The PDK used here is ASAP7 with modified .lib files: the timing, capacitance and power values were changed, while the .lef, .gds and wire RC files are unchanged. All results below are for the modified .lib, and differ from what the original PDK gives.

$ cat src/rtl/fetch_pkg.sv
// Shared constants and FSM encoding for the fetch/decode front stage.
// Optional macro FETCH_ILLEGAL_TRAP_EN adds the terminal HALT state.
package fetch_pkg;

  localparam logic [6:0]  OPC_RTYPE  = 7'b0110011;
  localparam logic [6:0]  OPC_LOAD   = 7'b0000011;
  localparam int unsigned INSN_BYTES = 4;

  typedef enum logic [2:0] {
    ST_IDLE,
    ST_REQ,
    ST_WAIT,
    ST_HOLD
`ifdef FETCH_ILLEGAL_TRAP_EN
    , ST_HALT
`endif
  } fetch_state_e;

  function automatic logic opcode_supported(input logic [6:0] op);
    return (op == OPC_RTYPE) || (op == OPC_LOAD);
  endfunction

endpackage

$ cat src/rtl/instr_field_split.sv
// Combinational split of an instruction word into its decode fields.
module instr_field_split #(
  parameter int unsigned XLEN     = 32,
  parameter int unsigned WIDTH_OP = 7
) (
  input  logic [XLEN-1:0]     ir,
  output logic [WIDTH_OP-1:0] opcode,
  output logic [4:0]          rd,
  output logic [2:0]          func3,
  output logic [4:0]          rs1,
  output logic [4:0]          rs2,
  output logic [WIDTH_OP-1:0] func7,
  output logic [19:0]         imm_data
);

  assign opcode   = WIDTH_OP'(ir[6:0]);
  assign rd       = ir[11:7];
  assign func3    = ir[14:12];
  assign rs1      = ir[19:15];
  assign rs2      = ir[24:20];
  assign func7    = WIDTH_OP'(ir[31:25]);
  assign imm_data = ir[31:12];

endmodule

$ cat src/rtl/instr_fetch_decode.sv
// Fetch/decode front stage: PC, req/gnt/rvalid instruction fetch, IR and field decode.
// Optional macro FETCH_ILLEGAL_TRAP_EN enables illegal-opcode flagging and HALT.
module instr_fetch_decode
  import fetch_pkg::*;
#(
  parameter int unsigned     XLEN     = 32,
  parameter int unsigned     WIDTH_OP = 7,
  parameter logic [XLEN-1:0] RESET_PC = '0
) (
  input  logic                clk,
  input  logic                rst_n,
  output logic                imem_req,
  output logic [XLEN-1:0]     imem_addr,
  input  logic                imem_gnt,
  input  logic                imem_rvalid,
  input  logic [XLEN-1:0]     imem_rdata,
  input  logic                redirect_valid,
  input  logic [XLEN-1:0]     redirect_pc,
  output logic                dec_valid,
  input  logic                dec_ready,
  output logic [XLEN-1:0]     dec_pc,
  output logic [WIDTH_OP-1:0] opcode,
  output logic [4:0]          rd,
  output logic [2:0]          func3,
  output logic [4:0]          rs1,
  output logic [4:0]          rs2,
  output logic [WIDTH_OP-1:0] func7,
  output logic [19:0]         imm_data,
  output logic                illegal
);

  fetch_state_e    state, state_n;
  logic [XLEN-1:0] pc, pc_n;
  logic [XLEN-1:0] ir, ir_n;
  logic [XLEN-1:0] dec_pc_q, dec_pc_n;
  logic            drop, drop_n;
  logic [XLEN-1:0] redirect_aligned;

  assign redirect_aligned = redirect_pc & ~XLEN'(3);

  always_ff @(posedge clk) begin
    if (!rst_n) begin
      state    <= ST_IDLE;
      pc       <= RESET_PC;
      ir       <= '0;
      dec_pc_q <= '0;
      drop     <= 1'b0;
    end else begin
      state    <= state_n;
      pc       <= pc_n;
      ir       <= ir_n;
      dec_pc_q <= dec_pc_n;
      drop     <= drop_n;
    end
  end

  always_comb begin
    state_n  = state;
    pc_n     = pc;
    ir_n     = ir;
    dec_pc_n = dec_pc_q;
    drop_n   = drop;
    unique case (state)
      ST_IDLE: state_n = ST_REQ;
      ST_REQ: begin
        if (redirect_valid) pc_n = redirect_aligned;
        if (imem_gnt) begin
          state_n = ST_WAIT;
          // A grant for the old PC is already in flight; mark its data stale.
          drop_n  = redirect_valid;
        end
      end
      ST_WAIT: begin
        if (redirect_valid) pc_n = redirect_aligned;
        if (imem_rvalid) begin
          if (drop || redirect_valid) begin
            drop_n  = 1'b0;
            state_n = ST_REQ;
          end else begin
            ir_n     = imem_rdata;
            dec_pc_n = pc;
            state_n  = ST_HOLD;
          end
        end else if (redirect_valid) begin
          drop_n = 1'b1;
        end
      end
      ST_HOLD: begin
        if (redirect_valid) begin
          pc_n    = redirect_aligned;
          state_n = ST_REQ;
        end else if (dec_ready) begin
`ifdef FETCH_ILLEGAL_TRAP_EN
          if (illegal) begin
            state_n = ST_HALT;
          end else begin
            pc_n    = pc + XLEN'(INSN_BYTES);
            state_n = ST_REQ;
          end
`else
          pc_n    = pc + XLEN'(INSN_BYTES);
          state_n = ST_REQ;
`endif
        end
      end
`ifdef FETCH_ILLEGAL_TRAP_EN
      ST_HALT: begin
        if (redirect_valid) begin
          pc_n    = redirect_aligned;
          state_n = ST_REQ;
        end
      end
`endif
      default: state_n = ST_IDLE;
    endcase
  end

  assign imem_req  = (state == ST_REQ);
  assign imem_addr = pc;
  assign dec_valid = (state == ST_HOLD);
  assign dec_pc    = dec_pc_q;

`ifdef FETCH_ILLEGAL_TRAP_EN
  assign illegal = ((state == ST_HOLD) && !opcode_supported(7'(opcode))) ||
                   (state == ST_HALT);
`else
  assign illegal = 1'b0;
`endif

  instr_field_split #(
    .XLEN     (XLEN),
    .WIDTH_OP (WIDTH_OP)
  ) u_field_split (
    .ir       (ir),
    .opcode   (opcode),
    .rd       (rd),
    .func3    (func3),
    .rs1      (rs1),
    .rs2      (rs2),
    .func7    (func7),
    .imm_data (imm_data)
  );

endmodule

$ cat config.mk
export PLATFORM = asap7
export DESIGN_NAME = instr_fetch_decode
export DESIGN_NICKNAME = d
export VERILOG_FILES = /design/src/rtl/fetch_pkg.sv /design/src/rtl/instr_field_split.sv /design/src/rtl/instr_fetch_decode.sv
export SDC_FILE = /design/constraint.sdc
export NUM_CORES = 1
export LEC_CHECK = 0
export ABC_AREA = 1
export BUFFER_PORTS_ARGS = -buffer_cell BUFx2_ASAP7_75t_R
export CELL_PAD_IN_SITES_DETAIL_PLACEMENT = 1
export CELL_PAD_IN_SITES_GLOBAL_PLACEMENT = 1
export CORE_MARGIN = 2
export CORE_UTILIZATION = 44
export CORNER = WC
export DETAILED_ROUTE_END_ITERATION = 10
export HOLD_SLACK_MARGIN = 10.0
export PLACE_DENSITY = 0.95
export SYNTH_ARGS = -nofsm -noshare
export SYNTH_HDL_FRONTEND = slang
export SYNTH_SLANG_ARGS = --single-unit
export WC_NLDM_LIB_FILES = /design/modified/asap7sc7p5t_AO_RVT_SS_nldm_211120.lib /design/modified/asap7sc7p5t_INVBUF_RVT_SS_nldm_220122.lib /design/modified/asap7sc7p5t_OA_RVT_SS_nldm_211120.lib /design/modified/asap7sc7p5t_SIMPLE_RVT_SS_nldm_211120.lib /design/modified/asap7sc7p5t_SEQ_RVT_SS_nldm_220123.lib
$ cat constraint.sdc
# times in ps, capacitances in fF
create_clock -name clk -period 800 [get_ports clk]
set_input_delay 0 -clock clk [delete_from_list [all_inputs] [get_ports clk]]
set_output_delay 0 -clock clk [all_outputs]
set_load 2 [all_outputs]
$ cat asap7_excerpts/config.mk
# Excerpt of asap7/config.mk
# The design's config.mk overrides what is set with ?=.
export DONT_USE_CELLS          = *x1p*_ASAP7* *xp*_ASAP7*
export DONT_USE_CELLS          += SDF* ICG*
export PLACE_DENSITY ?= 0.60
export MIN_ROUTING_LAYER       ?= M2
export MIN_CLK_ROUTING_LAYER   ?= M4
export MAX_ROUTING_LAYER       ?= M7
$ cat asap7_excerpts/tech.lef
# Excerpt of asap7/lef/asap7_tech_1x_201209.lef
LAYER M1
  TYPE ROUTING ;
  DIRECTION VERTICAL ;
  PITCH 0.036 ;
  WIDTH 0.018 ;
END M1
LAYER M2
  TYPE ROUTING ;
  DIRECTION HORIZONTAL ;
  WIDTH 0.018 ;
  PITCH 0.045 0.036 ;
END M2
LAYER M3
  TYPE ROUTING ;
  DIRECTION VERTICAL ;
  PITCH 0.036 ;
  WIDTH 0.018 ;
END M3
LAYER M4
  TYPE ROUTING ;
  DIRECTION HORIZONTAL ;
  PITCH 0.048 ;
  WIDTH 0.024 ;
END M4
LAYER M5
  TYPE ROUTING ;
  DIRECTION VERTICAL ;
  PITCH 0.048 ;
  WIDTH 0.024 ;
END M5
LAYER M6
  TYPE ROUTING ;
  DIRECTION HORIZONTAL ;
  PITCH 0.064 ;
  WIDTH 0.032 ;
END M6
LAYER M7
  TYPE ROUTING ;
  DIRECTION VERTICAL ;
  PITCH 0.064 ;
  WIDTH 0.032 ;
  TYPE ROUTING ;
  DIRECTION VERTICAL ;
END M7
# Excerpt of asap7/lef/asap7sc7p5t_28_R_1x_220121a.lef
SITE asap7sc7p5t
  CLASS CORE ;
  SIZE 0.054 BY 0.270 ;
END asap7sc7p5t
$ cat asap7_excerpts/setRC.tcl
# Excerpt of asap7/setRC.tcl
# Resistance in kohm and capacitance in fF, per um of wire. Final timing uses extracted values instead.
set_layer_rc -layer M2 -resistance 4.62311E-02 -capacitance 1.84542E-01
set_layer_rc -layer M3 -resistance 3.63251E-02 -capacitance 1.53955E-01
set_layer_rc -layer M4 -resistance 2.03083E-02 -capacitance 1.89434E-01
set_layer_rc -layer M5 -resistance 1.93005E-02 -capacitance 1.71593E-01
set_layer_rc -layer M6 -resistance 1.18619E-02 -capacitance 1.76146E-01
set_layer_rc -layer M7 -resistance 1.25311E-02 -capacitance 1.47030E-01
set_wire_rc -signal -resistance 3.23151E-02 -capacitance 1.73323E-01
set_wire_rc -clock -resistance 5.13971E-02 -capacitance 1.44549E-01
$ cat asap7_excerpts/modified/cells.lib
/* Modified .lib (not the original ASAP7 values) */
/* Excerpt of the modified library that the flow read. It holds, for a selection of cell families,
   the type with the most total area after synthesis of the first run. Some cells of the worst setup
   path after synthesis of the first run are included. Delay tables are given for some arcs of that
   path, cut to the rows and columns near its slews and loads. Of an arc's conditions, only those
   that set its delay on the path are kept. The other tables are samples, cut to their first index
   points. Units and nominal conditions, the same in each file, are given once. Everything else is
   left out. */
/* /design/modified/asap7sc7p5t_AO_RVT_SS_nldm_211120.lib (modified) */
library (asap7sc7p5t_AO_RVT_SS_nldm_211120) {
  delay_model : table_lookup;
  capacitive_load_unit (1,ff);
  leakage_power_unit : "1pW";
  time_unit : "1ps";
  voltage_unit : "1V";
  input_threshold_pct_fall : 50;
  input_threshold_pct_rise : 50;
  nom_voltage : 0.63;
  output_threshold_pct_fall : 50;
  output_threshold_pct_rise : 50;
  slew_lower_threshold_pct_fall : 10;
  slew_lower_threshold_pct_rise : 10;
  slew_upper_threshold_pct_fall : 90;
  slew_upper_threshold_pct_rise : 90;
  lu_table_template (delay_template_7x7_x1) {
    variable_1 : input_net_transition;
    variable_2 : total_output_net_capacitance;
  }
  cell (AOI21x1_ASAP7_75t_R) {
    area : 0.11664;
    leakage_power () {
      value : 1103.35;
    }
    pin (Y) {
      direction : output;
      function : "(!A1 * !B) + (!A2 * !B)";
      timing () {
        related_pin : "B";
        timing_sense : negative_unate;
        timing_type : combinational;
        when : "(A1 * !A2)";
        cell_rise (delay_template_7x7_x1) {
          index_1 ("20, 40, 80");
          index_2 ("1.44, 2.88, 5.76");
          values ( \
            "26.6091, 36.857, 57.0856", \
            "33.3928, 43.7647, 64.1355", \
            "42.5656, 56.3146, 78.3275" \
          );
        }
      }
    }
    pin (A1) {
      direction : input;
      capacitance : 0.916211;
    }
    pin (A2) {
      direction : input;
      capacitance : 0.787963;
    }
    pin (B) {
      direction : input;
      capacitance : 0.949051;
    }
  }
}
/* /design/modified/asap7sc7p5t_INVBUF_RVT_SS_nldm_220122.lib (modified) */
library (asap7sc7p5t_INVBUF_RVT_SS_nldm_211120) {
  lu_table_template (delay_template_7x7_x1) {
    variable_1 : input_net_transition;
    variable_2 : total_output_net_capacitance;
  }
  cell (BUFx3_ASAP7_75t_R) {
    area : 0.08748;
    leakage_power () {
      value : 2602.54;
    }
    pin (Y) {
      direction : output;
      function : "A";
      timing () {
        related_pin : "A";
        timing_sense : positive_unate;
        timing_type : combinational;
        cell_rise (delay_template_7x7_x1) {
          index_1 ("20, 40, 80, 160");
          index_2 ("2.88, 5.76, 11.52");
          values ( \
            "41.9929, 51.0978, 68.2999", \
            "51.1708, 60.2348, 77.4247", \
            "64.5772, 73.8806, 91.2019", \
            "83.445, 93.0508, 110.298" \
          );
        }
      }
    }
    pin (A) {
      direction : input;
      capacitance : 0.605338;
    }
  }
  cell (INVx1_ASAP7_75t_R) {
    area : 0.04374;
    leakage_power () {
      value : 438.438;
    }
    pin (Y) {
      direction : output;
      function : "!A";
      timing () {
        related_pin : "A";
        timing_sense : negative_unate;
        timing_type : combinational;
        cell_rise (delay_template_7x7_x1) {
          index_1 ("5, 10, 20");
          index_2 ("0.72, 1.44");
          values ( \
            "8.44563, 12.4298", \
            "9.94968, 13.9613", \
            "12.9285, 17.0245" \
          );
        }
      }
    }
    pin (A) {
      direction : input;
      capacitance : 0.590341;
    }
  }
}
/* /design/modified/asap7sc7p5t_OA_RVT_SS_nldm_211120.lib (modified) */
library (asap7sc7p5t_OA_RVT_SS_nldm_211120) {
  lu_table_template (delay_template_7x7_x1) {
    variable_1 : input_net_transition;
    variable_2 : total_output_net_capacitance;
  }
  power_lut_template (power_template_7x7_x1) {
    variable_1 : input_transition_time;
    variable_2 : total_output_net_capacitance;
  }
  cell (OA211x2_ASAP7_75t_R) {
    area : 0.11664;
    leakage_power () {
      value : 1369.28;
    }
    pin (Y) {
      direction : output;
      function : "(A1 * B * C) + (A2 * B * C)";
      internal_power () {
        related_pin : "C";
        when : "(!A1 * A2 * B)";
        rise_power (power_template_7x7_x1) {
          index_1 ("5, 10");
          index_2 ("1.44, 2.88, 5.76");
          values ( \
            "0.115363, 0.118386, 0.122685", \
            "0.114821, 0.117853, 0.122191" \
          );
        }
      }
    }
    pin (A1) {
      direction : input;
      capacitance : 0.402741;
    }
    pin (A2) {
      direction : input;
      capacitance : 0.428449;
    }
    pin (B) {
      direction : input;
      capacitance : 0.324798;
    }
    pin (C) {
      direction : input;
      capacitance : 0.333889;
    }
  }
  cell (OA21x2_ASAP7_75t_R) {
    area : 0.10206;
    pin (Y) {
      direction : output;
      function : "(A1 * B) + (A2 * B)";
      timing () {
        related_pin : "A1";
        timing_sense : positive_unate;
        timing_type : combinational;
        cell_rise (delay_template_7x7_x1) {
          index_1 ("5, 10, 20");
          index_2 ("1.44, 2.88");
          values ( \
            "32.3111, 38.5195", \
            "33.9494, 40.1663", \
            "37.6433, 43.8306" \
          );
        }
      }
      timing () {
        related_pin : "B";
        timing_sense : positive_unate;
        timing_type : combinational;
        when : "(A1 * !A2)";
        cell_rise (delay_template_7x7_x1) {
          index_1 ("10, 20, 40, 80");
          index_2 ("1.44, 2.88");
          values ( \
            "35.0269, 41.2144", \
            "37.7047, 43.904", \
            "43.0006, 49.1964", \
            "51.8325, 58.2089" \
          );
        }
      }
    }
    pin (A1) {
      direction : input;
      capacitance : 0.456574;
    }
    pin (A2) {
      direction : input;
      capacitance : 0.483202;
    }
    pin (B) {
      direction : input;
      capacitance : 0.473131;
    }
  }
  cell (OAI21x1_ASAP7_75t_R) {
    area : 0.11664;
    pin (Y) {
      direction : output;
      function : "(!A1 * !A2) + (!B)";
      timing () {
        related_pin : "B";
        timing_sense : negative_unate;
        timing_type : combinational;
        when : "(!A1 * A2)";
        cell_fall (delay_template_7x7_x1) {
          index_1 ("40, 80, 160");
          index_2 ("0.72, 1.44");
          values ( \
            "22.7272, 27.3886", \
            "29.8371, 36.3209", \
            "39.7243, 48.3629" \
          );
        }
      }
    }
    pin (A1) {
      direction : input;
      capacitance : 0.915134;
    }
    pin (A2) {
      direction : input;
      capacitance : 0.778187;
    }
    pin (B) {
      direction : input;
      capacitance : 1.03913;
    }
  }
}
/* /design/modified/asap7sc7p5t_SIMPLE_RVT_SS_nldm_211120.lib (modified) */
library (asap7sc7p5t_SIMPLE_RVT_SS_nldm_211120) {
  lu_table_template (delay_template_7x7_x1) {
    variable_1 : input_net_transition;
    variable_2 : total_output_net_capacitance;
  }
  power_lut_template (power_template_7x7_x1) {
    variable_1 : input_transition_time;
    variable_2 : total_output_net_capacitance;
  }
  cell (AND2x2_ASAP7_75t_R) {
    area : 0.08748;
    leakage_power () {
      value : 1580.92;
    }
    pin (Y) {
      direction : output;
      function : "(A * B)";
      timing () {
        related_pin : "A";
        timing_sense : positive_unate;
        timing_type : combinational;
        cell_rise (delay_template_7x7_x1) {
          index_1 ("5, 10");
          index_2 ("1.44, 2.88");
          values ( \
            "37.681, 45.2365", \
            "39.5799, 47.1316" \
          );
        }
      }
    }
    pin (A) {
      direction : input;
      capacitance : 0.308772;
    }
    pin (B) {
      direction : input;
      capacitance : 0.338368;
    }
  }
  cell (NAND2x1_ASAP7_75t_R) {
    area : 0.08748;
    leakage_power () {
      value : 560.945;
    }
    pin (Y) {
      direction : output;
      function : "(!A) + (!B)";
      timing () {
        related_pin : "B";
        timing_sense : negative_unate;
        timing_type : combinational;
        cell_rise (delay_template_7x7_x1) {
          index_1 ("40, 80, 160");
          index_2 ("1.44, 2.88");
          values ( \
            "38.7918, 51.7737", \
            "51.8921, 69.4657", \
            "70.0599, 94.424" \
          );
        }
      }
      internal_power () {
        related_pin : "B";
        rise_power (power_template_7x7_x1) {
          index_1 ("5, 10, 20");
          index_2 ("0.72, 1.44");
          values ( \
            "0.131609, 0.135725", \
            "0.126204, 0.131358", \
            "0.122006, 0.124787" \
          );
        }
      }
    }
    pin (A) {
      direction : input;
      capacitance : 0.850907;
    }
    pin (B) {
      direction : input;
      capacitance : 0.850488;
    }
  }
  cell (NOR2x1_ASAP7_75t_R) {
    area : 0.08748;
    leakage_power () {
      value : 1406.63;
    }
    pin (Y) {
      direction : output;
      function : "(!A * !B)";
      timing () {
        related_pin : "A";
        timing_sense : negative_unate;
        timing_type : combinational;
        cell_rise (delay_template_7x7_x1) {
          index_1 ("5, 10, 20");
          index_2 ("0.72, 1.44");
          values ( \
            "18.5465, 24.7311", \
            "20.7171, 26.9477", \
            "24.4749, 30.752" \
          );
        }
      }
    }
    pin (A) {
      direction : input;
      capacitance : 0.817978;
    }
    pin (B) {
      direction : input;
      capacitance : 0.831419;
    }
  }
  cell (OR2x2_ASAP7_75t_R) {
    area : 0.08748;
    leakage_power () {
      value : 1256.16;
    }
    pin (Y) {
      direction : output;
      function : "(A) + (B)";
      timing () {
        related_pin : "A";
        timing_sense : positive_unate;
        timing_type : combinational;
        cell_rise (delay_template_7x7_x1) {
          index_1 ("5, 10, 20");
          index_2 ("1.44, 2.88, 5.76");
          values ( \
            "25.7096, 30.9391, 40.4042", \
            "27.5655, 32.7901, 42.2849", \
            "31.082, 36.2931, 45.7652" \
          );
        }
      }
    }
    pin (A) {
      direction : input;
      capacitance : 0.468304;
    }
    pin (B) {
      direction : input;
      capacitance : 0.481953;
    }
  }
  cell (TIELOx1_ASAP7_75t_R) {
    area : 0.04374;
    leakage_power () {
      value : 1.46581;
    }
    pin (L) {
      direction : output;
      function : "0";
    }
  }
  cell (XOR2x2_ASAP7_75t_R) {
    area : 0.16038;
    leakage_power () {
      value : 1942;
    }
    pin (Y) {
      direction : output;
      function : "(A * !B) + (!A * B)";
      timing () {
        related_pin : "A";
        timing_sense : positive_unate;
        timing_type : combinational;
        when : "!B";
        cell_rise (delay_template_7x7_x1) {
          index_1 ("5, 10");
          index_2 ("1.44, 2.88");
          values ( \
            "28.833, 34.1623", \
            "30.1043, 35.4223" \
          );
        }
      }
    }
    pin (A) {
      direction : input;
      capacitance : 0.686277;
    }
    pin (B) {
      direction : input;
      capacitance : 0.729936;
    }
  }
}
/* /design/modified/asap7sc7p5t_SEQ_RVT_SS_nldm_220123.lib (modified) */
library (asap7sc7p5t_SEQ_RVT_SS_nldm_220123) {
  lu_table_template (delay_template_7x7) {
    variable_1 : input_net_transition;
    variable_2 : total_output_net_capacitance;
  }
  power_lut_template (passive_power_template_7x1) {
    variable_1 : input_transition_time;
  }
  cell (DFFHQNx1_ASAP7_75t_R) {
    area : 0.2916;
    leakage_power () {
      value : 2046.36;
    }
    pin (QN) {
      direction : output;
      function : "IQN";
      timing () {
        related_pin : "CLK";
        timing_sense : non_unate;
        timing_type : rising_edge;
        cell_fall (delay_template_7x7) {
          index_1 ("5, 10");
          index_2 ("2.88, 5.76, 11.52");
          values ( \
            "84.0063, 101.713, 130.728", \
            "85.7005, 103.412, 132.423" \
          );
        }
      }
    }
    pin (CLK) {
      direction : input;
      capacitance : 0.339445;
      internal_power () {
        when : "(!D * !QN)";
        fall_power (passive_power_template_7x1) {
          index_1 ("5, 10");
          values ( \
            "0.47838, 0.476151" \
          );
        }
      }
    }
    pin (D) {
      direction : input;
      capacitance : 0.398792;
    }
    ff (IQN,IQNN) {
      clocked_on : "CLK";
      next_state : "!D";
    }
  }
}
The following results are with the modified .lib, not the original.
== Yosys cells after proc, flatten, opt, wreduce, memory -nomap -nowiden ==
Cells that the tools add are included.
Cells by class
  mux-type cells: 15
  equality and inequality tests: 9
  reductions and logical operators: 9
  add/sub/neg operators: 1
  bitwise gates (word level): 1
Operators by type and width (number)
  32-bit 2-to-1 mux: 3
  32-bit one-hot mux with 2 select lines: 1
  32-bit by 3-bit adder with 32-bit output, second input constant: 1
  3-bit 2-to-1 mux: 4
  3-bit one-hot mux with 4 select lines: 1
  3-bit AND reduction: 3
  3-bit by 2-bit == test with 1-bit output, second input constant: 2
  3-bit inequality test, second input constant: 2
  1-bit 2-to-1 mux: 4
  2-bit by 1-bit inequality test with 1-bit output, second input constant: 2
  4-bit AND reduction: 1
  2-bit nonzero test: 2
  3-bit by 1-bit == test with 1-bit output, second input constant: 1
  3-bit logical NOT: 1
  3-bit by 2-bit inequality test with 1-bit output, second input constant: 1
  2-bit 2-to-1 mux: 1
  2-bit inequality test, second input constant: 1
  1-bit one-hot mux with 2 select lines: 1
  2-bit OR reduction: 1
  1-bit logical OR: 1
  1-bit inverter: 1
Storage, ports and cells
  word-level logic and storage cells: 40
  register bits after elaboration: 100

== Longest topological paths before layout ==
Gate-level depths: netlist of the first run.
  depth after elaboration: 4
  gate-level depth with buffers: 9
  depth with buffers taken out: 9

== Hierarchy ==
Synthesis of the first run repeated with hierarchy kept, for this count alone.
Unflattened totals
  cells, all modules: 769
  area, all modules: 87.801 sq um
Modules (own cells, without submodules)
  instr_fetch_decode: cells an instance 717, area each 84.010 sq um, times used 1
  instr_field_split: cells an instance 52, area each 3.791 sq um, times used 1

== Worst setup path before layout of the first run ==
No wires, ideal clock.
  path type: reg2reg
  from: register state[0]
  to: register pc[8], in the netlist imem_addr[8]
  arrival: 414.1 ps
  buffers on the path: 1
  required time: 773.2 ps
  setup slack: 359.0 ps
  stages on the path, launching flop included: 8
  clock period less this slack: 441.0 ps
  setup time: 26.8 ps
  cell sequence: DFFHQNx1 -> NAND2x1 -> OAI21x1 -> AOI21x1 -> BUFx3 -> OA21x2 -> OA21x2 -> OA21x2
Between the ends
  cells in the longest elaborated chain, start to end: 4
  elaborated cells between the ends (all ways): 9
  those cells by class: eq/ne: 5; mux: 1; reduce/logical: 3
RTL lines
  start, declared: line instr_fetch_decode.sv:32  | fetch_state_e state, state_n;
  start signal, assigned: line instr_fetch_decode.sv:49  | state <= state_n;
  3-bit by 1-bit == test with 1-bit output or 3-bit by 2-bit == test with 1-bit output (tied branches): line instr_fetch_decode.sv:63  | unique case (state)
  2-bit OR reduction (no line)
  2-bit by 1-bit inequality test with 1-bit output (no line) or 2-bit nonzero test (tied branches)
  3-bit AND reduction (no line)
  end signal, assigned: line instr_fetch_decode.sv:50  | pc <= pc_n;
  end, declared: line instr_fetch_decode.sv:33  | logic [XLEN-1:0] pc, pc_n;
Several ways; a longest one is shown, not always the timed one.
A chain may end at the register's enable or synchronous reset.

== Worst setup path after layout of the first run ==
  from: register state[0]
  to: register pc[18], in the netlist imem_addr[18]
Same word-level chain as after synthesis.

== Use of the excerpt's cells after synthesis of the first run ==
Cells by type
  DFFHQNx1: number 95, area of all instances 27.702 sq um
  NAND2x1: number 119, area of all instances 10.410 sq um
  OA211x2: number 64, area of all instances 7.465 sq um
  BUFx3: number 62, area of all instances 5.424 sq um
  NOR2x1: number 56, area of all instances 4.899 sq um
  INVx1: number 105, area of all instances 4.593 sq um
  AOI21x1: number 32, area of all instances 3.732 sq um
  OAI21x1: number 31, area of all instances 3.616 sq um
  OA21x2: number 26, area of all instances 2.654 sq um
  XOR2x2: number 5, area of all instances 0.802 sq um
  AND2x2: number 8, area of all instances 0.700 sq um
  OR2x2: number 8, area of all instances 0.700 sq um
  TIELOx1: number 1, area of all instances 0.044 sq um
  types not in the excerpt (19): number 125, area of all instances 12.728 sq um
  all cells: number 737, area of all instances 85.468 sq um

== Cell delays on the worst setup path before layout of the first run ==
No wires, ideal clock.
Start of the path
  path type: reg2reg
  clock arrival at the launching flip-flop: 0.0 ps
Arc by arc
  DFFHQNx1: arc CLK->QN, edge in and out rise->fall, input transition 0.0 ps, fanout 5, load 5.52 fF, cell delay 98.6 ps
  NAND2x1: arc B->Y, edge in and out fall->rise, input transition 73.9 ps, fanout 3, load 2.36 fF, cell delay 60.7 ps
  OAI21x1: arc B->Y, edge in and out rise->fall, input transition 72.0 ps, fanout 1, load 0.95 fF, cell delay 30.4 ps
  AOI21x1: arc B->Y, edge in and out fall->rise, input transition 32.5 ps, fanout 6, load 3.81 fF, cell delay 47.7 ps
  BUFx3: arc A->Y, edge in and out rise->rise, input transition 72.7 ps, fanout 10, load 5.13 fF, cell delay 69.4 ps
  OA21x2: arc B->Y, edge in and out rise->rise, input transition 43.7 ps, fanout 2, load 1.15 fF, cell delay 42.5 ps
  OA21x2: arc A1->Y, edge in and out rise->rise, input transition 18.9 ps, fanout 1, load 0.47 fF, cell delay 33.1 ps
  OA21x2: arc B->Y, edge in and out rise->rise, input transition 14.6 ps, fanout 1, load 0.40 fF, cell delay 31.8 ps
End of the path
  arrival: 414.1 ps
  required time: 773.2 ps
  setup slack: 359.0 ps

The following results are with the modified .lib, not the original.
==> run summary, run 1 <==
Max Freq - 1.53 GHz
top-area cell type share of the netlist area - 32.4%
Synth Register Bits - 95
Top delay family on crit path - compound AO/OA/AOI/OAI gates
worst hold path type - in2reg
# IOs - 189
Die Ht - 17.9 um
Reg area - 27.7 um2
CP Max Fanout - 21
Layout Cells excl Fill - 1,111
Reg clk slew, reported paths - 53 ps
CTS Buffer Depth - 2
drt pass-1 iters - 4
die footprint - 322 um2
synth-to-layout area growth - 26.0%
CP required - 916 ps
pwr dens - 2590 nW/um2
final setup TNS - 0 ps
placed insts - 902
LEAKAGE - 1120 nW
GRT Total Usage - 9.04%
gr ovfl total - 0
Post-DP HPWL - 1610 um
CP max stage delay - 137 ps
run status - finished, violations left
Critical Path, Cell by Cell - NAND2x1 -> OAI21x1 -> AOI21x1 -> BUFx3 -> AND2x2 -> OAI21x1 -> AOI21x1 -> BUFx2
reg-to-reg slack, setup - 148 ps
Netlist cell types - 32
share of layout cells above drive strength 1 - 51.3%
CTS Buf Count - 9
Startpoint Class - flip-flop
Avg Vias per Cell - 6.40
DR DRC count - 0
core area - 191 um2
post-route design area - 108 um2
initial core utilization - 44.7%
DP Worst Slack - 214 ps
Setup Skew - 9.73 ps
GP Congestion - 0.574
I/O Buffers - 181
top cells by count, synth - NAND2x1 (119), INVx1 (105), DFFHQNx1 (95)
sequential fraction of the synthesis area - 32.4%
Worst-Skew Late Latency - 135 ps
CP endpoint kind - flip-flop
Ys Warns - 1
multi-input gate area in the final layout - 41.7 um2
Die Wd - 17.9 um
DR iter-0 viols - 121
total design power - 279 uW
Final nets - 1,074
final worst path period need - 652 ps
max-cap violation count - 0
dominant cell type by area after synthesis - DFFHQNx1
critical path data arrival time - 768 ps
PnR worst setup slack - 148 ps
unrepaired setup endpoints after global routing - no
H-tree lvl count - 3
ys flop type - DFFHQNx1
most instantiated library cell after synthesis - NAND2x1
Site Rows - 51
violated checks - max-slew violations
cell count after synthesis - 737
Post-CTS Resized - 0
TritonCTS clock tree - built
Sink Count - 95
number of global-route vias before repair - 6,990
Antenna Violating Nets Remaining - 0
Final Cycle Share - 81.5%
first-pass GRT wire length - 3740 um
Cell Area, Synth - 85.5 um2
WL per Instance - 2.23 um
Avg Cell Area, Syn - 0.116 um2
Bufs and invs on worst path - 2
Max Slew Vio Count - 44
antenna fix cells - 0
critical path class - reg2reg
final-layout fill cell count - 1,530
Slew HR - -4.85%
CP max stage cell - BUFx3
DR vias - 7,111
# Post-CTS Setup Buffers - 0
FFs w/ async S/R, synth - 0%
final hold violation count - 0
top cells by area, synth - DFFHQNx1 (32%), NAND2x1 (12%), OA211x2 (8.7%)
largest net degree at the start of global routing - 126
worst slew pin tran - 336 ps
Max IR drop VDD - 720 uV
clk root buf - BUFx4
DP Area - 91.1 um2
final setup fails - 0
Routed WL - 2480 um
==> cells in the final DEF (no fill, tap or decap), types with 2 or more instances in the layout <==
cell	netlist	routed
OA21x2	26	26
TIELOx1	1	5
DFFHQNx1	95	95
INVx2	4	5
NAND2x2	3	3
OA211x2	64	64
OAI21x1	31	31
NAND3x1	4	4
NAND2x1	119	119
AND2x2	8	8
OR3x1	7	7
AND3x1	3	3
AOI21x1	32	32
XOR2x2	5	5
NOR3x1	7	7
OR2x2	8	8
AND4x1	3	3
BUFx2	52	373
AO21x1	20	20
BUFx24	0	2
BUFx3	62	4
AOI221x1	3	3
NOR2x1	56	56
BUFx4	0	9
INVx1	105	104
NOR2x2	3	3
BUFx10	0	3
==> state kept, by name, indices dropped and copies added, names as in the netlist <==
signal / count
ir: 32
drop: 1
imem_addr: 30
state: 2
dec_pc: 30
==> cell families (layout without fill, tap and decap cells) <==
kind of cell              count (synthesis)  in the layout  share of synthesized area, %
and+or+nand+nor                         223            223                          24.3
AOI/OAI and AO/OA                       178            178                          23.5
other                                     1              5                        0.0512
DFF                                      95             95                          32.4
buffers and inverters                   235            503                          18.8
xor gates and xnor gates                  5              5                         0.938
==> worst register-to-register path: stages (launching register included) <==
cell and delay (ps):
DFFHQNx1 117, NAND2x1 67, OAI21x1 32, AOI21x1 112, BUFx3 138, AND2x2 67, OAI21x1 18, AOI21x1 32
BUFx2 49
==> final timing paths <==
kind | from | to | cells after the start
max | state[0] | imem_addr[18] | 8
max reg2reg | state[0] | imem_addr[18] | 8
min reg2reg | imem_addr[4] | imem_addr[4] | 1
min | redirect_pc[24] | imem_addr[24] | 6
==> per-layer routing <==
layer	vias up	routed length (um)	track usage, %
M6	0	0	0
M3	393	1260	19.9
M5	2	104	2.68
M1	2785	-	-
M4	109	209	2.74
M7	-	0	0
M2	3822	900	18.2
==> what timing repair did <==
item / in CTS / in global routing
endpoints found under the hold margin: 81 / 17
endpoints found under the setup margin: 0 / 0
hold buffers: 185 / 8
==> layout make-up <==
class / count / area share [%]
clock buffer: 15 / 2.23
clock inverter: 1 / 0.0812
inverter: 110 / 4.59
multi-input combinational: 406 / 38.7
sequential: 95 / 25.7
tap: 102 / 2.76
tie: 5 / 0.203
timing repair buffer: 377 / 25.7
==> power by group <==
part / switching (mW) / internal, mW
Clock: 0.0333 / 0.0407
Combinational: 0.0363 / 0.0333
Sequential: 0.00642 / 0.128
==> through the flow <==
stage,hold WS [ps],util [%]
floorplan,14.0,-
global placement,52.4,47.7
detailed placement,53.7,47.7
CTS,-32.1,56.0
global route,10.3,56.3
finish,18.8,56.3
Power figures use the tool's default switching activity.
==> inputs of run 2 (changes only) <==
--- a/config.mk
+++ b/config.mk
@@ -10,11 +10,11 @@
 export CELL_PAD_IN_SITES_DETAIL_PLACEMENT = 1
 export CELL_PAD_IN_SITES_GLOBAL_PLACEMENT = 1
 export CORE_MARGIN = 2
-export CORE_UTILIZATION = 44
+export CORE_UTILIZATION = 37
 export CORNER = WC
 export DETAILED_ROUTE_END_ITERATION = 10
 export HOLD_SLACK_MARGIN = 10.0
-export PLACE_DENSITY = 0.95
+export PLACE_DENSITY = 0.89
 export SYNTH_ARGS = -nofsm -noshare
 export SYNTH_HDL_FRONTEND = slang
 export SYNTH_SLANG_ARGS = --single-unit
==> constraint.sdc (replaced) <==
# times in ps, capacitances in fF
create_clock -name clk -period 545 [get_ports clk]
set_input_delay 0 -clock clk [delete_from_list [all_inputs] [get_ports clk]]
set_output_delay 0 -clock clk [all_outputs]
set_load 2 [all_outputs]
The following results are with the modified .lib, not the original.
==> run 2 against run 1 <==
  * The flow now finishes without violations
  * Global-route usage down 1.2 points
  * Power increased by 38%
  * Fmax rose by 24%
  * Largest power group unchanged
  * Via count shrank 0.41%
  * Critical path type unchanged
==> run summary, run 2 (synthesis gave the netlist of run 1 again) <==
Worst Hold Slack - 25.1 ps (+6.37 ps)
final hold violation count - 0 (unchanged)
Worst R2R Start - imem_addr[4]
Reg clk slew, reported paths - 53 ps (about the same)
DR DRC count - 0 (unchanged)
GRT Total Usage - 7.82% (-1.2 points)
final worst path period need - 524 ps (-128 ps)
die footprint - 369 um2 (+15%)
pwr dens - 3510 nW/um2 (+36%)
Reg power frac - 51.4% (+3.3 points)
Routed WL - 2480 um (about the same)
TritonCTS clock tree - built
max FFs per register - 32 (unchanged)
core area - 225 um2 (+17%)
DR vias - 7,082 (-0.41%)
Max Freq - 1.91 GHz (+24%)
antenna fix cells - 0 (unchanged)
worst hold path type - in2reg
run status - finished clean
Max Slew Vio Count - 0 (-100%)
hold wc startpoint - redirect_pc[14]
final setup fails - 0 (unchanged)
Setup crit start - imem_addr[4]
share of layout cells above drive strength 1 - 52.8% (+1.4 points)
first-pass GRT wire length - 3680 um (-1.8%)
critical path data arrival time - 639 ps (-128 ps)
Die Wd - 19.2 um (+7.0%)
Clk pwr share - 21.2% (-5.4 points)
CTS Buffer Depth - 2 (unchanged)
WL per Instance - 2.17 um (-2.6%)
Reg area - 27.7 um2 (unchanged)
final setup TNS - 0 ps (unchanged)
Worst-Skew Late Latency - 135 ps (about the same)
CTS Buf Count - 9 (unchanged)
Max IR drop VDD - 1130 uV (+57%)
largest register by flop count - ir
CP endpoint kind - flip-flop
largest net degree at the start of global routing - 54 (-57%)
total design power - 383 uW (+38%)
most frequent cells in the layout - BUFx2 (395), NAND2x1 (118), INVx1 (104), DFFHQNx1 (95), OA211x2 (64)
GP Congestion - 0.571 (-0.57%)
Startpoint Class - flip-flop
gr ovfl total - 0 (unchanged)
I/O Buffers - 181 (unchanged)
Site Rows - 55 (+7.8%)
unrepaired setup endpoints after global routing - yes
H-tree lvl count - 3 (unchanged)
Final nets - 1,098 (+2.2%)
Comb pwr share - 27.4% (+2.1 points)
max-cap violation count - 0 (unchanged)
commonest non-fill, non-tap cell in the layout - BUFx2
DR iter-0 viols - 93 (-23%)
CP required - 661 ps (-256 ps)
LEAKAGE - 1140 nW (+2.0%)
net load switching power - 110 uW (+45%)
Avg Vias per Cell - 6.21 (-3.0%)
CP Max Fanout - 5 (-76%)
clk root buf - BUFx4
final-layout fill cell count - 1,705 (+11%)
# IOs - 189 (unchanged)
Setup Skew - 8.81 ps (-0.912 ps)
Die Ht - 19.2 um (+7.0%)
number of global-route vias before repair - 6,906 (-1.2%)
Post-DP HPWL - 1660 um (+3.2%)
Final Cycle Share - 96.1% (+15 points)
Slew HR - 38.4% (+43 points)
Sw Share - 28.8% (+1.5 points)
drt pass-1 iters - 4 (unchanged)
initial core utilization - 38.1% (-6.7 points)
worst slew pin tran - 197 ps (-138 ps)
multi-input gate area in the final layout - 42.0 um2 (+0.73%)
synth-to-layout area growth - 27.8%
Antenna Violating Nets Remaining - 0 (unchanged)
Sink Count - 95 (unchanged)
Internal - 272 uW (+35%)
critical path class - reg2reg
-- run 2: changes by cell type in the layout (fill, tap and decap cells not counted) --
cell,before,now
BUFx10,3,2
BUFx2,373,395
BUFx24,2,0
BUFx4f,1,0
BUFx6f,0,4
NAND2x1,119,118
NAND2x2,3,4
NOR2x1,56,54
NOR2x2,3,5
NOR3x1,7,6
NOR3x2,0,1
-- run 2: metrics by stage --
stage | std cells | area [um2] | setup slack [ps] | utilization, %
floorplan | 741 | 85.6 | 104 | -
global placement | 916 | 91.9 | 68.2 | 40.9
detailed placement | 916 | 91.9 | 57.7 | 40.9
CTS | 1118 | 107 | 1.51 | 47.7
global route | 1141 | 109 | -8.22 | 48.6
finish | 1141 | 109 | 21.1 | 48.6
-- run 2: area by class of cell --
type,count,area share [%]
Multi-Input combinational cell,406,38.5
Timing Repair Buffer,401,27.1
Sequential cell,95,25.4
Inverter,110,4.53
Tap cell,110,2.94
Clock buffer,13,1.36
Tie cell,5,0.200
Clock inverter,1,0.0801
-- run 2: layer usage --
metal / global-route usage (%) / wire, um / part of all wire, % / vias up
M1: - / - / - / 2830
M2: 16.7 / 960 / 39 / 3775
M3: 16.2 / 1200 / 48 / 382
M4: 2.53 / 210 / 8.5 / 95
M5: 2.54 / 110 / 4.4 / 0
M6: 0 / 0 / 0 / 0
M7: 0 / 0 / 0 / -
-- run 2: final timing paths --
path / to / slack, ps / cells past startpoint
worst max register to register: imem_addr[23] / 21 / 9
worst max-delay path: imem_addr[23] / 21 / 9
worst min-delay path: imem_addr[14] / 25 / 6
worst min register to register: imem_addr[7] / 104 / 1
-- run 2: power groups by stage --
stage | clock network, mW | registers [mW] | logic [mW]
after global placement | 0 | 0.204 | 0.0827
after CTS | 0.0831 | 0.197 | 0.101
final | 0.0813 | 0.197 | 0.105
after floorplan | 0 | 0.203 | 0.0710
after global routing | 0.0884 | 0.198 | 0.111
after detailed placement | 0 | 0.204 | 0.0836
-- run 2: repair_timing --
| action | in CTS | in global routing |
|---|---|---|
| setup buffers | 0 | 10 |
| endpoints found under the hold margin | 77 | 27 |
| gates resized for setup | 0 | 5 |
| setup endpoints to repair | 0 | 9 |
| hold buffers | 188 | 13 |
-- run 2: critical path: stages, from the launching register on --
cell,delay (ps)
DFFHQNx1,105
NOR2x2,48
NAND2x2,60
NOR2x2,50
NAND2x2,55
NOR2x1,47
XOR2x2,52
OAI21x1,15
AOI21x1,21
BUFx2,49
==> inputs of run 3 (changes only) <==
--- a/config.mk
+++ b/config.mk
@@ -5,16 +5,15 @@
 export SDC_FILE = /design/constraint.sdc
 export NUM_CORES = 1
 export LEC_CHECK = 0
-export ABC_AREA = 1
 export BUFFER_PORTS_ARGS = -buffer_cell BUFx2_ASAP7_75t_R
 export CELL_PAD_IN_SITES_DETAIL_PLACEMENT = 1
 export CELL_PAD_IN_SITES_GLOBAL_PLACEMENT = 1
 export CORE_MARGIN = 2
-export CORE_UTILIZATION = 37
+export CORE_UTILIZATION = 36
 export CORNER = WC
 export DETAILED_ROUTE_END_ITERATION = 10
 export HOLD_SLACK_MARGIN = 10.0
-export PLACE_DENSITY = 0.89
+export PLACE_DENSITY = 0.88
 export SYNTH_ARGS = -nofsm -noshare
 export SYNTH_HDL_FRONTEND = slang
 export SYNTH_SLANG_ARGS = --single-unit
The following results are with the modified .lib, not the original.
==> run 3 against run 2 <==
  * Final cell count is 8.9% lower
  * Via count down 5.9%
  * Sequential cell count unchanged
  * Hold slack lost 8.1 ps
  * Non-clock buffer count decreased by 26
  * Critical path type unchanged
==> run summary, run 3 <==
run status - finished clean
M3 usage - 15.0% (-1.2 points)
final setup TNS - 0 ps (unchanged)
GP Congestion - 0.524 (-8.2%)
Synth Register Bits - 95 (unchanged)
sequential fraction of the synthesis area - 35.0% (+2.6 points)
final hold violation count - 0 (unchanged)
final setup fails - 0 (unchanged)
H-tree lvl count - 3 (unchanged)
cell count after synthesis - 678 (-8.0%)
Max Slew Vio Count - 0 (unchanged)
critical path data arrival time - 646 ps (+6 ps)
largest register by flop count - ir
Final nets - 997 (-9.2%)
Antenna Violating Nets Remaining - 0 (unchanged)
Die Wd - 18.8 um (-2.0%)
share of layout cells above drive strength 1 - 57.6% (+4.8 points)
antenna fix cells - 0 (unchanged)
CTS Buf Count - 9 (unchanged)
critical path class - reg2reg
top cells by count, synth - BUFx2 (105), INVx1 (100), DFFHQNx1 (95)
M2 usage - 16.4% (-0.22 points)
top-area cell type share of the netlist area - 35.0% (+2.6 points)
GRT Total Usage - 7.60% (-0.22 points)
DR vias - 6,667 (-5.9%)
multi-input gate area in the final layout - 35.2 um2 (-16%)
die footprint - 354 um2 (-3.9%)
Slew HR - 33.0% (-5.4 points)
Post-CTS Resized - 0 (unchanged)
WL per Instance - 2.27 um (+4.5%)
Site Rows - 54 (-1.8%)
DP Worst Slack - 50.6 ps (-7.09 ps)
drt pass-1 iters - 3 (-1)
CP max stage cell - OR5x2
TritonCTS clock tree - built
number of global-route vias before repair - 6,304 (-8.7%)
Post-DP HPWL - 1510 um (-9.1%)
Max Freq - 1.90 GHz (-0.67%)
commonest non-fill, non-tap cell in the layout - BUFx2
Util after Layout - 46.9% (-1.8 points)
Max IR drop VDD - 912 uV (-20%)
Avg Vias per Cell - 6.42 (+3.4%)
unrepaired setup endpoints after global routing - no
clk root buf - BUFx4
Avg Cell Area, Syn - 0.117 um2 (+0.58%)
final-layout fill cell count - 1,570 (-7.9%)
LEAKAGE - 1080 nW (-5.5%)
ys flop type - DFFHQNx1
worst slew pin tran - 214 ps (+17.2 ps)
Sink Count - 95 (unchanged)
Reg area - 27.7 um2 (unchanged)
top cells by area, synth - DFFHQNx1 (35%), OA211x2 (11%), BUFx2 (9.7%)
PnR worst setup slack - 17.6 ps (-3.55 ps)
max-cap violation count - 0 (unchanged)
I/O Buffers - 181 (unchanged)
CP endpoint kind - flip-flop
Critical Path, Cell by Cell - OR4x2 -> OR5x2 -> OAI21x1 -> AND4x1 -> OA31x2 -> BUFx2
max FFs per register - 32 (unchanged)
Ys Warns - 1 (unchanged)
Netlist cell types - 37 (+16%)
core area - 215 um2 (-4.3%)
Startpoint Class - flip-flop
post-route design area - 101 um2 (-7.7%)
most instantiated library cell after synthesis - BUFx2
FFs w/ async S/R, synth - 0% (unchanged)
# IOs - 189 (unchanged)
pwr dens - 3600 nW/um2 (+2.5%)
busiest layer in global routing - M2
CTS Buffer Depth - 2 (unchanged)
Cell Area, Synth - 79.1 um2 (-7.5%)
synth-to-layout area growth - 27.4%
Final Cycle Share - 96.8% (+0.65 points)
largest net degree at the start of global routing - 125 (+130%)
first-pass GRT wire length - 3520 um (-4.2%)
M4 Resource Use GR - 3.23% (+0.70 points)
dominant cell type by area after synthesis - DFFHQNx1
Routed WL - 2360 um (-4.8%)
Setup Skew - 10.5 ps (+1.64 ps)
Die Ht - 18.8 um (-2.0%)
DR DRC count - 0 (unchanged)
Reg clk slew, reported paths - 54 ps (about the same)
CP Max Fanout - 12 (+7)
DP Area - 85.2 um2 (-7.3%)
gr ovfl total - 0 (unchanged)
Worst-Skew Late Latency - 136 ps (about the same)
worst hold path type - in2reg
most frequent cells in the layout - BUFx2 (368), INVx1 (100), DFFHQNx1 (95), NAND2x1 (78), OA211x2 (74)
CP required - 663 ps (+3 ps)
DR iter-0 viols - 112 (+20%)
CP max stage delay - 130 ps (+25 ps)
initial core utilization - 36.8% (-1.3 points)
final worst path period need - 527 ps (+3.55 ps)
run 3: cell count changes after synthesis, sizes merged, moves of 17 or more:
cell / before / now
NOR2: 59 / 5
OR4: 1 / 19
OR3: 7 / 24
NAND2: 122 / 78
OAI21: 31 / 14
AOI21: 32 / 9
run 3: per-layer routing:
metal | up-vias | routed length (um)
M7 | - | 0
M6 | 0 | 0
M5 | 0 | 101
M4 | 104 | 211
M3 | 377 | 1120
M2 | 3544 | 922
M1 | 2642 | -
run 3: what timing repair did:
action,CTS,global route
setup buffers,0,1
hold buffers,172,9
endpoints found under the hold margin,77,14
endpoints found under the setup margin,0,1
run 3: worst paths after layout:
check,from,end,slack [ps],depth (start not counted)
setup reg to reg,imem_addr[9],imem_addr[24],18,6
hold reg to reg,imem_addr[20],imem_addr[20],97,1
hold / removal,redirect_pc[20],imem_addr[20],17,6
setup / recovery,imem_addr[9],imem_addr[24],18,6
run 3: kinds of logic after synthesis:
kind of cell | Yosys count | synth area share (%)
buffers and inverters | 242 | 20.4
and+or+nand+nor | 172 | 20.2
AOI/OAI and AO/OA | 167 | 24.1
DFF | 95 | 35.0
xor gates and xnor gates | 1 | 0.203
other | 1 | 0.0553
run 3: worst max-delay path, delay by kind of cell (launching register included):
kind / cells / cell delay [ps]
AND/OR/NAND/NOR: 3 / 284
flip-flops: 1 / 102
AO/OA/AOI/OAI: 2 / 84
buffers and inverters: 1 / 36
run 3: stage by stage:
step	total power [mW]	cells	hold slack, ps
6_report	0.363	1039	17.0
5_1_grt	0.376	1039	11.2
4_1_cts	0.363	1027	-21.6
3_5_place_dp	0.272	840	63.4
3_3_place_gp	0.271	840	60.9
2_1_floorplan	0.257	682	20.9
run 3: report_power, final:
group	internal (mW)	switching, mW	total, mW
Combinational	0.0444	0.0428	0.0881
Clock	0.0342	0.0477	0.0819
Sequential	0.184	0.00798	0.193
Total	0.263	0.0985	0.363
run 3: layout make-up:
type | count | area share, %
Timing Repair Buffer | 375 | 28.2
Clock buffer | 12 | 1.40
Tie cell | 5 | 0.217
Multi-Input combinational cell | 340 | 34.9
Inverter | 101 | 4.40
Sequential cell | 95 | 27.5
Tap cell | 108 | 3.13
Clock inverter | 3 | 0.217
